### config.mk
export PLATFORM = asap7
export DESIGN_NAME = uart_mem_responder
export DESIGN_NICKNAME = d
export VERILOG_FILES = /design/src/rtl/lsu_proto_pkg.sv /design/src/rtl/byte_timer.sv /design/src/rtl/uart_mem_responder.sv
export SDC_FILE = /design/constraint.sdc
export NUM_CORES = 1
export LEC_CHECK = 0
export BUFFER_PORTS_ARGS = -buffer_cell BUFx2_ASAP7_75t_R
export CORE_AREA = 1.5 1.5 10.9 11.1
export CORNER = BC
export CTS_CLUSTER_DIAMETER = 8
export DETAILED_ROUTE_END_ITERATION = 7
export DIE_AREA = 0 0 12.4 12.6
export GPL_TIMING_DRIVEN = 0
export PLACE_DENSITY = 0.9
export SYNTH_ARGS = -nofsm -noshare
export SYNTH_HDL_FRONTEND = slang
export SYNTH_SLANG_ARGS = --single-unit
### constraint.sdc
# times in ps, capacitances in fF
create_clock -name clk -period 231 [get_ports clk]
set_clock_uncertainty 10 [all_clocks]
set_input_delay 69.3 -clock clk [delete_from_list [all_inputs] [get_ports clk]]
set_output_delay 69.3 -clock clk [all_outputs]
set_load 5 [all_outputs]
### src/rtl/lsu_proto_pkg.sv
// Shared protocol definitions for the UART load/store link.
// Used by both the memory responder and the LSU initiator so that the
// command flag bytes and the FSM state encoding cannot drift apart.
//   FLAG_LOAD / FLAG_STORE : first byte of a transaction
//   state_t                : responder FSM state encoding
//   op_t                   : operation latched from the flag byte
package lsu_proto_pkg;

    localparam logic [7:0] FLAG_LOAD  = 8'h01;
    localparam logic [7:0] FLAG_STORE = 8'h02;

    typedef enum logic [3:0] {
        IDLE      = 4'd0,
        GET_ADDR  = 4'd1,
        GET_HIGH  = 4'd2,
        GET_LOW   = 4'd3,
        WRITE     = 4'd4,
        READ      = 4'd5,
        READ_WAIT = 4'd6,
        SEND_HIGH = 4'd7,
        SEND_LOW  = 4'd8
    } state_t;

    typedef enum logic {
        OP_LOAD  = 1'b0,
        OP_STORE = 1'b1
    } op_t;

    // True in the states that are waiting for the next received byte.
    function automatic logic is_rx_state(input state_t s);
        return (s == GET_ADDR) || (s == GET_HIGH) || (s == GET_LOW);
    endfunction

endpackage

### src/rtl/byte_timer.sv
// Inter-byte idle timer.
// Counts enabled cycles since the last clear and flags expiry once the
// count reaches TIMEOUT_CYCLES. The count holds at that value until cleared.
//   clk, reset : clock, synchronous active-low reset
//   clr        : restart counting from zero (takes priority over en)
//   en         : count this cycle
//   expired    : count has reached TIMEOUT_CYCLES
module byte_timer #(
    parameter logic [15:0] TIMEOUT_CYCLES = 16'd20000
) (
    input  logic clk,
    input  logic reset,
    input  logic clr,
    input  logic en,
    output logic expired
);

    logic [15:0] count;

    assign expired = (count == TIMEOUT_CYCLES);

    always_ff @(posedge clk) begin
        if (!reset) begin
            count <= 16'd0;
        end else if (clr) begin
            count <= 16'd0;
        end else if (en && !expired) begin
            count <= count + 16'd1;
        end
    end

endmodule

### src/rtl/uart_mem_responder.sv
// UART-driven memory responder.
// Decodes byte transactions arriving from a UART receiver:
//   LOAD : 01, addr          -> one-cycle mem_re, reply with data high then low byte
//   STORE: 02, addr, hi, lo  -> one-cycle mem_we, no reply
// Unknown flag bytes and inter-byte silence of TIMEOUT_CYCLES pulse err.
// All outputs are registered: the next-state logic also computes the next
// output values, which are clocked together with the state.
//   clk, reset          : clock, synchronous active-low reset
//   rx_do, rx_data      : received byte strobe and value
//   tx_done             : transmitter finished current byte
//   tx_start_out        : active-low transmit request, tx_data_out the byte
//   mem_addr, mem_wdata : memory address / write data
//   mem_we, mem_re      : one-cycle write / read strobes
//   mem_rdata           : read data, valid the cycle after mem_re
//   busy                : not in IDLE
//   err                 : one-cycle error pulse
module uart_mem_responder
    import lsu_proto_pkg::*;
#(
    parameter logic [15:0] TIMEOUT_CYCLES = 16'd20000
) (
    input  logic        clk,
    input  logic        reset,
    input  logic        rx_do,
    input  logic [7:0]  rx_data,
    input  logic        tx_done,
    output logic        tx_start_out,
    output logic [7:0]  tx_data_out,
    output logic [7:0]  mem_addr,
    output logic [15:0] mem_wdata,
    output logic        mem_we,
    output logic        mem_re,
    input  logic [15:0] mem_rdata,
    output logic        busy,
    output logic        err
);

    state_t      state, state_n;
    op_t         op, op_n;
    logic [15:0] hold, hold_n;
    logic [7:0]  mem_addr_n;
    logic [15:0] mem_wdata_n;
    logic        err_n;
    logic        tx_gap;
    logic        tx_start_n;
    logic [7:0]  tx_data_n;
    logic        timer_expired;

    // Timer runs only while waiting for a byte; any received byte and any
    // cycle outside the byte-wait states hold it at zero, so it is fresh on
    // entry to each wait state.
    byte_timer #(
        .TIMEOUT_CYCLES(TIMEOUT_CYCLES)
    ) u_timer (
        .clk    (clk),
        .reset  (reset),
        .clr    (rx_do || !is_rx_state(state)),
        .en     (is_rx_state(state)),
        .expired(timer_expired)
    );

    always_comb begin
        state_n     = state;
        op_n        = op;
        hold_n      = hold;
        mem_addr_n  = mem_addr;
        mem_wdata_n = mem_wdata;
        err_n       = 1'b0;
        tx_gap      = 1'b0;

        case (state)
            IDLE: begin
                if (rx_do) begin
                    if (rx_data == FLAG_LOAD) begin
                        op_n    = OP_LOAD;
                        state_n = GET_ADDR;
                    end else if (rx_data == FLAG_STORE) begin
                        op_n    = OP_STORE;
                        state_n = GET_ADDR;
                    end else begin
                        err_n = 1'b1;
                    end
                end
            end
            GET_ADDR: begin
                if (rx_do) begin
                    mem_addr_n = rx_data;
                    state_n    = (op == OP_LOAD) ? READ : GET_HIGH;
                end else if (timer_expired) begin
                    state_n = IDLE;
                    err_n   = 1'b1;
                end
            end
            GET_HIGH: begin
                if (rx_do) begin
                    mem_wdata_n[15:8] = rx_data;
                    state_n           = GET_LOW;
                end else if (timer_expired) begin
                    state_n = IDLE;
                    err_n   = 1'b1;
                end
            end
            GET_LOW: begin
                if (rx_do) begin
                    mem_wdata_n[7:0] = rx_data;
                    state_n          = WRITE;
                end else if (timer_expired) begin
                    state_n = IDLE;
                    err_n   = 1'b1;
                end
            end
            WRITE:     state_n = IDLE;
            READ:      state_n = READ_WAIT;
            READ_WAIT: begin
                hold_n  = mem_rdata;
                state_n = SEND_HIGH;
            end
            // tx_done only counts while our request is actually asserted, so
            // a done arriving in the gap cycle at the start of SEND_LOW is not
            // mistaken for completion of the low byte.
            SEND_HIGH: begin
                if (tx_done && !tx_start_out) begin
                    state_n = SEND_LOW;
                    tx_gap  = 1'b1;
                end
            end
            SEND_LOW: begin
                if (tx_done && !tx_start_out) begin
                    state_n = IDLE;
                end
            end
            default: state_n = IDLE;
        endcase

        // Request is released for one cycle between the two reply bytes.
        tx_start_n = !(((state_n == SEND_HIGH) || (state_n == SEND_LOW)) && !tx_gap);
        tx_data_n  = 8'h00;
        if (state_n == SEND_HIGH) begin
            tx_data_n = hold_n[15:8];
        end else if (state_n == SEND_LOW) begin
            tx_data_n = hold_n[7:0];
        end
    end

    always_ff @(posedge clk) begin
        if (!reset) begin
            state        <= IDLE;
            op           <= OP_LOAD;
            hold         <= 16'h0000;
            mem_addr     <= 8'h00;
            mem_wdata    <= 16'h0000;
            mem_we       <= 1'b0;
            mem_re       <= 1'b0;
            busy         <= 1'b0;
            err          <= 1'b0;
            tx_start_out <= 1'b1;
            tx_data_out  <= 8'h00;
        end else begin
            state        <= state_n;
            op           <= op_n;
            hold         <= hold_n;
            mem_addr     <= mem_addr_n;
            mem_wdata    <= mem_wdata_n;
            mem_we       <= (state_n == WRITE);
            mem_re       <= (state_n == READ);
            busy         <= (state_n != IDLE);
            err          <= err_n;
            tx_start_out <= tx_start_n;
            tx_data_out  <= tx_data_n;
        end
    end

endmodule

==> impl_metrics.tcl, run 1 <==
set metrics [dict create \
    path_depth 6 \
    synth_warnings 1 \
    clk_latency_ps 49 \
    hp-start "mem_rdata[5]" \
    wire_per_inst_um 1.740 \
    slowest_delay_ps 58 \
    postCtsSetupRepairBufs 0 \
    hold_path.class "primary input to register" \
    power.density_mw_per_mm2 16620 \
    layout-drive-gt1-share_pct 43.78 \
    coreArea_um2 88.28 \
    setup.worst_path.start "state[1]" \
    hold_depth 2 \
    worst_slew_pin_slew_ps 55.86 \
    die_h_um 12.60 \
    fin_crit_ps 222.8 \
    io_pins 65 \
    hpwlAfterDp_um 675.3 \
    finalHoldViolations 0 \
    ys_ff_latch 74 \
    ant_nets 0 \
    vdd_drop_max_v 0.006586 \
    cts_tree "done" \
    finish.instance_area_um2 56.80 \
    seq_area_frac_synth_pct 45.38 \
    post-route-util_pct 64.34 \
    m3_length_um 424 \
    r2r_start "state[1]" \
    crit_chain "AND2x4 -> OR3x1 -> BUFx6f -> OR4x1 -> XOR2x2 -> AND2x4" \
    fin_crit_sh_pct 96.44 \
    clockRootBuffer "BUFx2" \
    rsz0062_at_grt "no" \
    status "completed" \
    drv_cap 0 \
    path_buf_inv 1 \
    cts_buffer_depth 2 \
    critPathMostFrequentCell "AND2x4" \
    worst_setup_path_start_kind "register" \
    port_buffers 64 \
    finalSetupTns_ps 0 \
    grt_pass1_vias 3110 \
    die_x_um 12.40 \
    num-nets-final 457 \
    synth_cell_types 25 \
    critPathArrivalTime_ps 253 \
    grt_overflow 0 \
    cp_top_family "simple AND/OR/NAND/NOR gates" \
    syn_avg_cell_area_um2 0.1343 \
    crit_required_ps 261 \
    placed_area_um2 54.25 \
    initial_utilization_pct 53.86 \
    wl_m4_um 71 \
    setup_viol 0 \
    wirelength_um 877 \
    slew_viol_final 0 \
    crit_path_end_kind "register" \
    synthesis.nets 382 \
    drtPass1Iterations 4 \
    r2r_setup_slack_ps 8 \
    cts.sinks 74 \
    cts_resized 0 \
    route.detailed.drc 0 \
    drt_iter0_markers 69 \
    syn_inst 354 \
    rr_endpoint "u_timer.count[15]" \
    clk_pin_slew_ps 30 \
    crit_type "register to register" \
    via_count 3336 \
    relSlewSlack_pct 82.54 \
    gp_congestion 0.5587 \
    numCtsBuffers 9 \
    synth_area_um2 47.55 \
    cp-endpoint "u_timer.count[15]" \
    syn2layout_area_growth_pct 19.47 \
    p_leak_uw 0.03774 \
    rows 35 \
    grtUsageTotal_pct 6.971 \
    grt_pass1_wl_um 1427 \
    htree_levels 3 \
    rr_worst_depth 6 \
    antenna_cells 0 \
    critPathSlowestCell "DFFHQNx1" \
    path_max_fanout 10 \
    grt_max_degree 15 \
    die_area_um2 156.2 \
    max_freq_mhz 4489 \
    via_per_inst 6.619 \
    wl_m2_um 332 \
    hold_buffers 0 \
]
[layout make-up]
type	instances	area (µm²)
clock inverters	4	0.5832
multi-input cells	213	22.26
flip-flops and latches	74	21.58
inverters	48	2.100
fillers	426	31.48
clock buffers	12	1.968
plain buffers	19	1.604
well taps	70	2.041
repair buffers	64	4.666
[layout by cell type (no fill, tap or decap), drive strengths merged]
master and instances:
OR2 1, XOR2 7, NOR2 3, INV 51
OA31 1, NAND3 1, AND2 21, OAI22 1
OA211 44, NOR3 2, CKINVDC 1, AND4 7
DFFHQN 74, OAI21 9, AO211 2, OR3 9
BUF 95, AND3 15, NAND2 49, AO21 10
OA21 15, AOI211 2, OR4 10, AND5 4
[state kept, by name, summed over array words and instances (netlist names), 4 cells and up]
signal / flops
mem_wdata: 16
u_timer.count: 16
state: 4
mem_addr: 8
hold: 16
tx_data_out: 8
[power by group]
group,switching [µW],total (µW),leakage [µW],internal (µW)
Sequential,0.373,481,0.0122,480
Clock,195,433,0.00205,239
Combinational,16.9,30.1,0.0235,13.1
Total,212,944,0.0377,732
[cells by family after synthesis]
logic type / synth area share [%]
flip-flops: 45.38
XOR/XNOR: 2.361
AND/OR/NAND/NOR: 23.92
AO/OA/AOI/OAI: 20.55
buffers and inverters: 7.789
[cells in the mapped netlist]
master    instances  area [µm²]
AND2x2           19       1.662
AND2x4            2      0.2916
AND3x1           15       1.312
AND4x1            7      0.7144
AND5x1            4      0.4666
AO211x2           2      0.4666
AO21x1           10      0.8748
AOI211x1          2      0.3499
BUFx2            16       1.166
BUFx6f            3      0.4374
DFFHQNx1         74       21.58
INVx1            48       2.100
NAND2x1          49       4.287
NAND3x1           1      0.1604
NOR2x1            3      0.2624
NOR3x1            2      0.3208
OA211x2          44       5.132
OA21x2           15       1.531
OA31x2            1      0.2187
OAI21x1           9       1.050
OAI22x1           1      0.1458
OR2x2             1     0.08748
OR3x1             9      0.7873
OR4x1            10       1.021
XOR2x2            7       1.123
[worst min path at each step]
stage | end | slack [ps]
2_1_floorplan | u_timer.count[3] | 36
5_1_grt | hold[6] | 24
6_report | hold[5] | 29
3_5_place_dp | u_timer.count[3] | 38
3_3_place_gp | u_timer.count[14] | 38
4_1_cts | hold[5] | 27
[metrics by stage]
stage,hold slack [ps],worst slack (ps),power (µW),instances
after floorplan,35.80,15.25,512.6,354
after global placement,37.59,-14.29,529.7,488
after detailed placement,37.73,-15.02,529.8,488
after CTS,27.03,9.662,945.6,504
after global routing,23.54,3.617,964.4,504
final,28.82,8.216,943.9,504
[worst reg2reg max path: stages, from the launching register on]
cell and delay (ps):
DFFHQNx1 58, AND2x4 25, OR3x1 30, BUFx6f 21, OR4x1 31, XOR2x2 27, AND2x4 13
[routing by layer]
layer | vias up | share of wire, % | track usage (%)
M1 | 1355 | - | -
M2 | 1747 | 38 | 15.21
M3 | 178 | 48 | 13.47
M4 | 56 | 8.1 | 2.399
M5 | 0 | 5.5 | 3.131
M6 | 0 | 0 | 0
M7 | - | 0 | 0
(Power assumes the default switching activity.)
==> run 2, diff against run 1 <==
CORE_AREA = 1.5 1.5 14.2 14.4   (was 1.5 1.5 10.9 11.1)
DIE_AREA = 0 0 15.7 15.9   (was 0 0 12.4 12.6)
PLACE_DENSITY = 0.6   (was 0.9)
==> impl_metrics.tcl, run 2 (synthesis results as in run 1) <==
set metrics [dict create \
    syn2layout_area_growth_pct 20.36 \
    die_x_um 15.70 \
    top_usage_layer "M2" \
    rsz0062_at_grt "no" \
    final.fill_count 782 \
    rows 47 \
    hpwlAfterDp_um 743.5 \
    finalSetupTns_ps 0 \
    coreArea_um2 160.4 \
    grt_util_m3_pct 9.715 \
    cts_tree "done" \
    power.internal_uw 717.4 \
    worst_slack_ps 9.533 \
    clk_latency_ps 48 \
    crit_type "register to register" \
    htree_levels 3 \
    die_h_um 15.90 \
    status "completed" \
    finalHoldViolations 0 \
    layout-drive-gt1-share_pct 43.78 \
    post-route-util_pct 35.69 \
    pre_cts_slack_ps -15.95 \
    drv_cap 0 \
    worst_slew_pin_slew_ps 58.86 \
    initial_utilization_pct 29.65 \
    critPathArrivalTime_ps 252 \
    grtUsageTotal_pct 4.991 \
    grt_util_m2_pct 9.952 \
    numCtsBuffers 9 \
    max_freq_mhz 4515 \
    hold_buffers 0 \
    wirelength_um 992 \
    slew_viol_final 0 \
    hold_path.class "primary input to register" \
    antenna_cells 0 \
    ant_nets 0 \
    via_per_inst 6.392 \
    io_pins 65 \
    path_max_fanout 10 \
    final_common_cell "BUFx2" \
    final_cell_mix "BUFx2 (80), DFFHQNx1 (74), NAND2x1 (49), INVx1 (48), OA211x2 (44)" \
    grt_max_degree 15 \
    drt_iter0_markers 94 \
    vdd_drop_max_v 0.005201 \
    worst_setup_path_start_kind "register" \
    switching_share_pct 23.05 \
    route.detailed.drc 0 \
    port_buffers 64 \
    m4_usage_pct 2.351 \
    clockRootBuffer "BUFx4" \
    cts.sinks 74 \
    reg.largest.list "hold: 16 flops, mem_wdata: 16 flops, u_timer.count: 16 flops" \
    grt_pass1_vias 3278 \
    setup_viol 0 \
    switchingPower_uw 214.9 \
    report.power.total_uw 932.3 \
    drtPass1Iterations 3 \
    pwr-share-clk_pct 45.1 \
    grt_overflow 0 \
    crit_path_end_kind "register" \
    combPwrFrac_pct 3.3 \
    fin_crit_sh_pct 95.87 \
    cts_buffer_depth 2 \
    num-nets-final 457 \
    fin_crit_ps 221.5 \
    p_leak_uw 0.03766 \
    power.density_mw_per_mm2 16290 \
    cts_resized 0 \
    power_frac_seq_pct 51.6 \
    crit_required_ps 262 \
    grt_pass1_wl_um 1572 \
    die_area_um2 249.6 \
    postCtsSetupRepairBufs 0 \
    relSlewSlack_pct 81.61 \
    via_count 3375 \
    gp_congestion 0.5252 \
    clk_pin_slew_ps 19 \
    wire_per_inst_um 1.879 \
]
==> run 2: area by class of cell <==
class / count / area [µm²] / area share, %
multi-input cells: 213 / 22.26 / 38.90
flip-flops and latches: 74 / 21.58 / 37.71
repair buffers: 64 / 4.666 / 8.153
well taps: 94 / 2.741 / 4.790
inverters: 48 / 2.100 / 3.669
clock buffers: 11 / 1.793 / 3.134
plain buffers: 19 / 1.604 / 2.803
clock inverters: 5 / 0.4811 / 0.8408
==> run 2: worst max-delay path, stage by stage (launching register included) <==
cell	delay, ps
DFFHQNx1	56
AND2x4	25
OR3x1	29
BUFx6f	20
OR4x1	31
XOR2x2	27
AND2x4	13
==> run 2: path summary, 6_finish.rpt <==
| kind | start | end | slack [ps] | cells past startpoint |
|---|---|---|---|---|
| setup / recovery | state[1] | u_timer.count[15] | 10 | 6 |
| setup reg to reg | state[1] | u_timer.count[15] | 10 | 6 |
| hold / removal | mem_rdata[5] | hold[5] | 29 | 2 |
| hold reg to reg | u_timer.count[3] | u_timer.count[3] | 38 | 2 |
==> run 2: per-stage QoR <==
step                std cells  hold slack [ps]  instance area, µm²
floorplan                 354            35.80               47.55
global placement          512            37.47               54.95
detailed placement        512            37.83               54.95
CTS                       528            27.29               57.23
global route              528            25.67               57.23
finish                    528            29.20               57.23
==> run 2: metal layers <==
layer | routed length, µm | share of wire (%)
M7 | 0 | 0
M6 | 0 | 0
M4 | 81 | 8.2
M5 | 55 | 5.5
M3 | 464 | 47
M2 | 391 | 39
==> run 2: power by group through the flow <==
| stage | Clock (µW) | Combinational, µW | Sequential (µW) |
|---|---|---|---|
| 5_1_grt | 440 | 32.3 | 480 |
| 6_report | 421 | 30.8 | 481 |
| 4_1_cts | 427 | 30.9 | 481 |
| 3_3_place_gp | 0 | 30.8 | 500 |
| 2_1_floorplan | 0 | 12.7 | 500 |
| 3_5_place_dp | 0 | 30.7 | 500 |
==> run 3, diff against run 2 <==
CORE_AREA = 1.5 1.5 10.6 19.7   (was 1.5 1.5 14.2 14.4)
DIE_AREA = 0 0 12.1 21.2   (was 0 0 15.7 15.9)
==> impl_metrics.tcl, run 3 (synthesis results as in run 1) <==
set metrics [dict create \
    clockRootBuffer "BUFx4" \
    num-nets-final 457 \
    p_leak_uw 0.03723 \
    final.fill_count 823 \
    crit_path_end_kind "register" \
    route.detailed.drc 0 \
    finalHoldViolations 0 \
    slowest_delay_ps 56 \
    die_area_um2 256.5 \
    layout-drive-gt1-share_pct 43.78 \
    numCtsBuffers 9 \
    antenna_cells 0 \
    clk_latency_ps 48 \
    fin_crit_ps 221.0 \
    final_cell_mix "BUFx2 (81), DFFHQNx1 (74), NAND2x1 (49), INVx1 (48), OA211x2 (44)" \
    via_per_inst 5.855 \
    fin_crit_sh_pct 95.68 \
    die_h_um 21.20 \
    cts.sinks 74 \
    critPathMostFrequentCell "AND2x4" \
    grt_pass1_wl_um 1601 \
    relSlewSlack_pct 82.61 \
    wire_per_inst_um 1.783 \
    io_pins 65 \
    worst_setup_path_start_kind "register" \
    grt_overflow 0 \
    critPathArrivalTime_ps 251 \
    cts_tree "done" \
    via_count 3314 \
    power.density_mw_per_mm2 15030 \
    cts_buffer_depth 2 \
    crit_required_ps 261 \
    worst_slew_pin_slew_ps 55.66 \
    die_x_um 12.10 \
    hold_buffers 0 \
    htree_levels 3 \
    rows 66 \
    rr_worst_depth 6 \
    grtUsageTotal_pct 4.850 \
    report.power.total_uw 874.5 \
    slew_viol_final 0 \
    syn2layout_area_growth_pct 22.36 \
    drv_cap 0 \
    hold_path.class "primary input to register" \
    hold_depth 2 \
    wirelength_um 1009 \
    rsz0062_at_grt "no" \
    initial_utilization_pct 29.41 \
    setup_viol 0 \
    register_area_um2 21.58 \
    port_buffers 64 \
    status "completed" \
    critPathSlowestCell "DFFHQNx1" \
    clk_pin_slew_ps 19 \
    coreArea_um2 161.7 \
    path_max_fanout 10 \
    hpwlAfterDp_um 811.6 \
    crit_chain "AND2x4 -> OR3x1 -> BUFx6f -> OR4x1 -> XOR2x2 -> AND2x4" \
    ant_nets 0 \
    cts_resized 0 \
    max_freq_mhz 4525 \
    drt_iter0_markers 45 \
    final_common_cell "BUFx2" \
    multiInputGateArea_um2 22.26 \
    postCtsSetupRepairBufs 0 \
    drtPass1Iterations 2 \
    gp_congestion 0.5305 \
    vdd_drop_max_v 0.006160 \
    finalSetupTns_ps 0 \
    reg.largest.list "hold: 16 flops, mem_wdata: 16 flops, u_timer.count: 16 flops" \
    crit_type "register to register" \
    grt_pass1_vias 3349 \
    grt_max_degree 14 \
]
[run 3: power breakdown]
group          internal, µW  switching [µW]
registers               481           0.356
logic                  13.1            17.6
clock network           178             184
total                   672             202
[run 3: path summary, 6_finish.rpt]
path | to | slack (ps) | start
hold / removal | hold[1] | 30 | mem_rdata[1]
hold reg to reg | u_timer.count[3] | 39 | u_timer.count[3]
setup reg to reg | u_timer.count[15] | 10 | state[1]
setup / recovery | u_timer.count[15] | 10 | state[1]
[run 3: critical path, delay by kind of cell (launching register included)]
kind                   cells  cell delay, ps
AND/OR/NAND/NOR            4              98
XOR/XNOR                   1              27
flip-flops                 1              56
buffers and inverters      1              20
[run 3: layer usage]
layer	track usage [%]	wire length (µm)	vias up
M7	0	0	-
M6	0	0	0
M5	2.115	43	0
M4	1.457	63	50
M3	11.47	570	141
M2	8.206	331	1768
M1	-	-	1355
[run 3: through the flow]
stage | hold slack (ps) | instance area (µm²) | utilization (%) | setup slack (ps) | std cells
after global routing | 27.26 | 58.17 | 35.98 | 6.575 | 566
after floorplan | 35.80 | 47.55 | - | 15.25 | 354
final | 29.78 | 58.17 | 35.98 | 9.988 | 566
after detailed placement | 38.71 | 56.06 | 34.68 | -19.41 | 550
after CTS | 28.76 | 58.17 | 35.98 | 10.61 | 566
after global placement | 37.39 | 56.06 | 34.68 | -20.09 | 550
[run 3: area by class of cell]
class                      instances  area share [%]
inverter                          48           3.609
multi-input combinational        213           38.27
tap                              132           6.617
buffer                            19           2.757
timing repair buffer              64           8.020
sequential                        74           37.09
clock inverter                     4          0.9774
clock buffer                      12           2.657
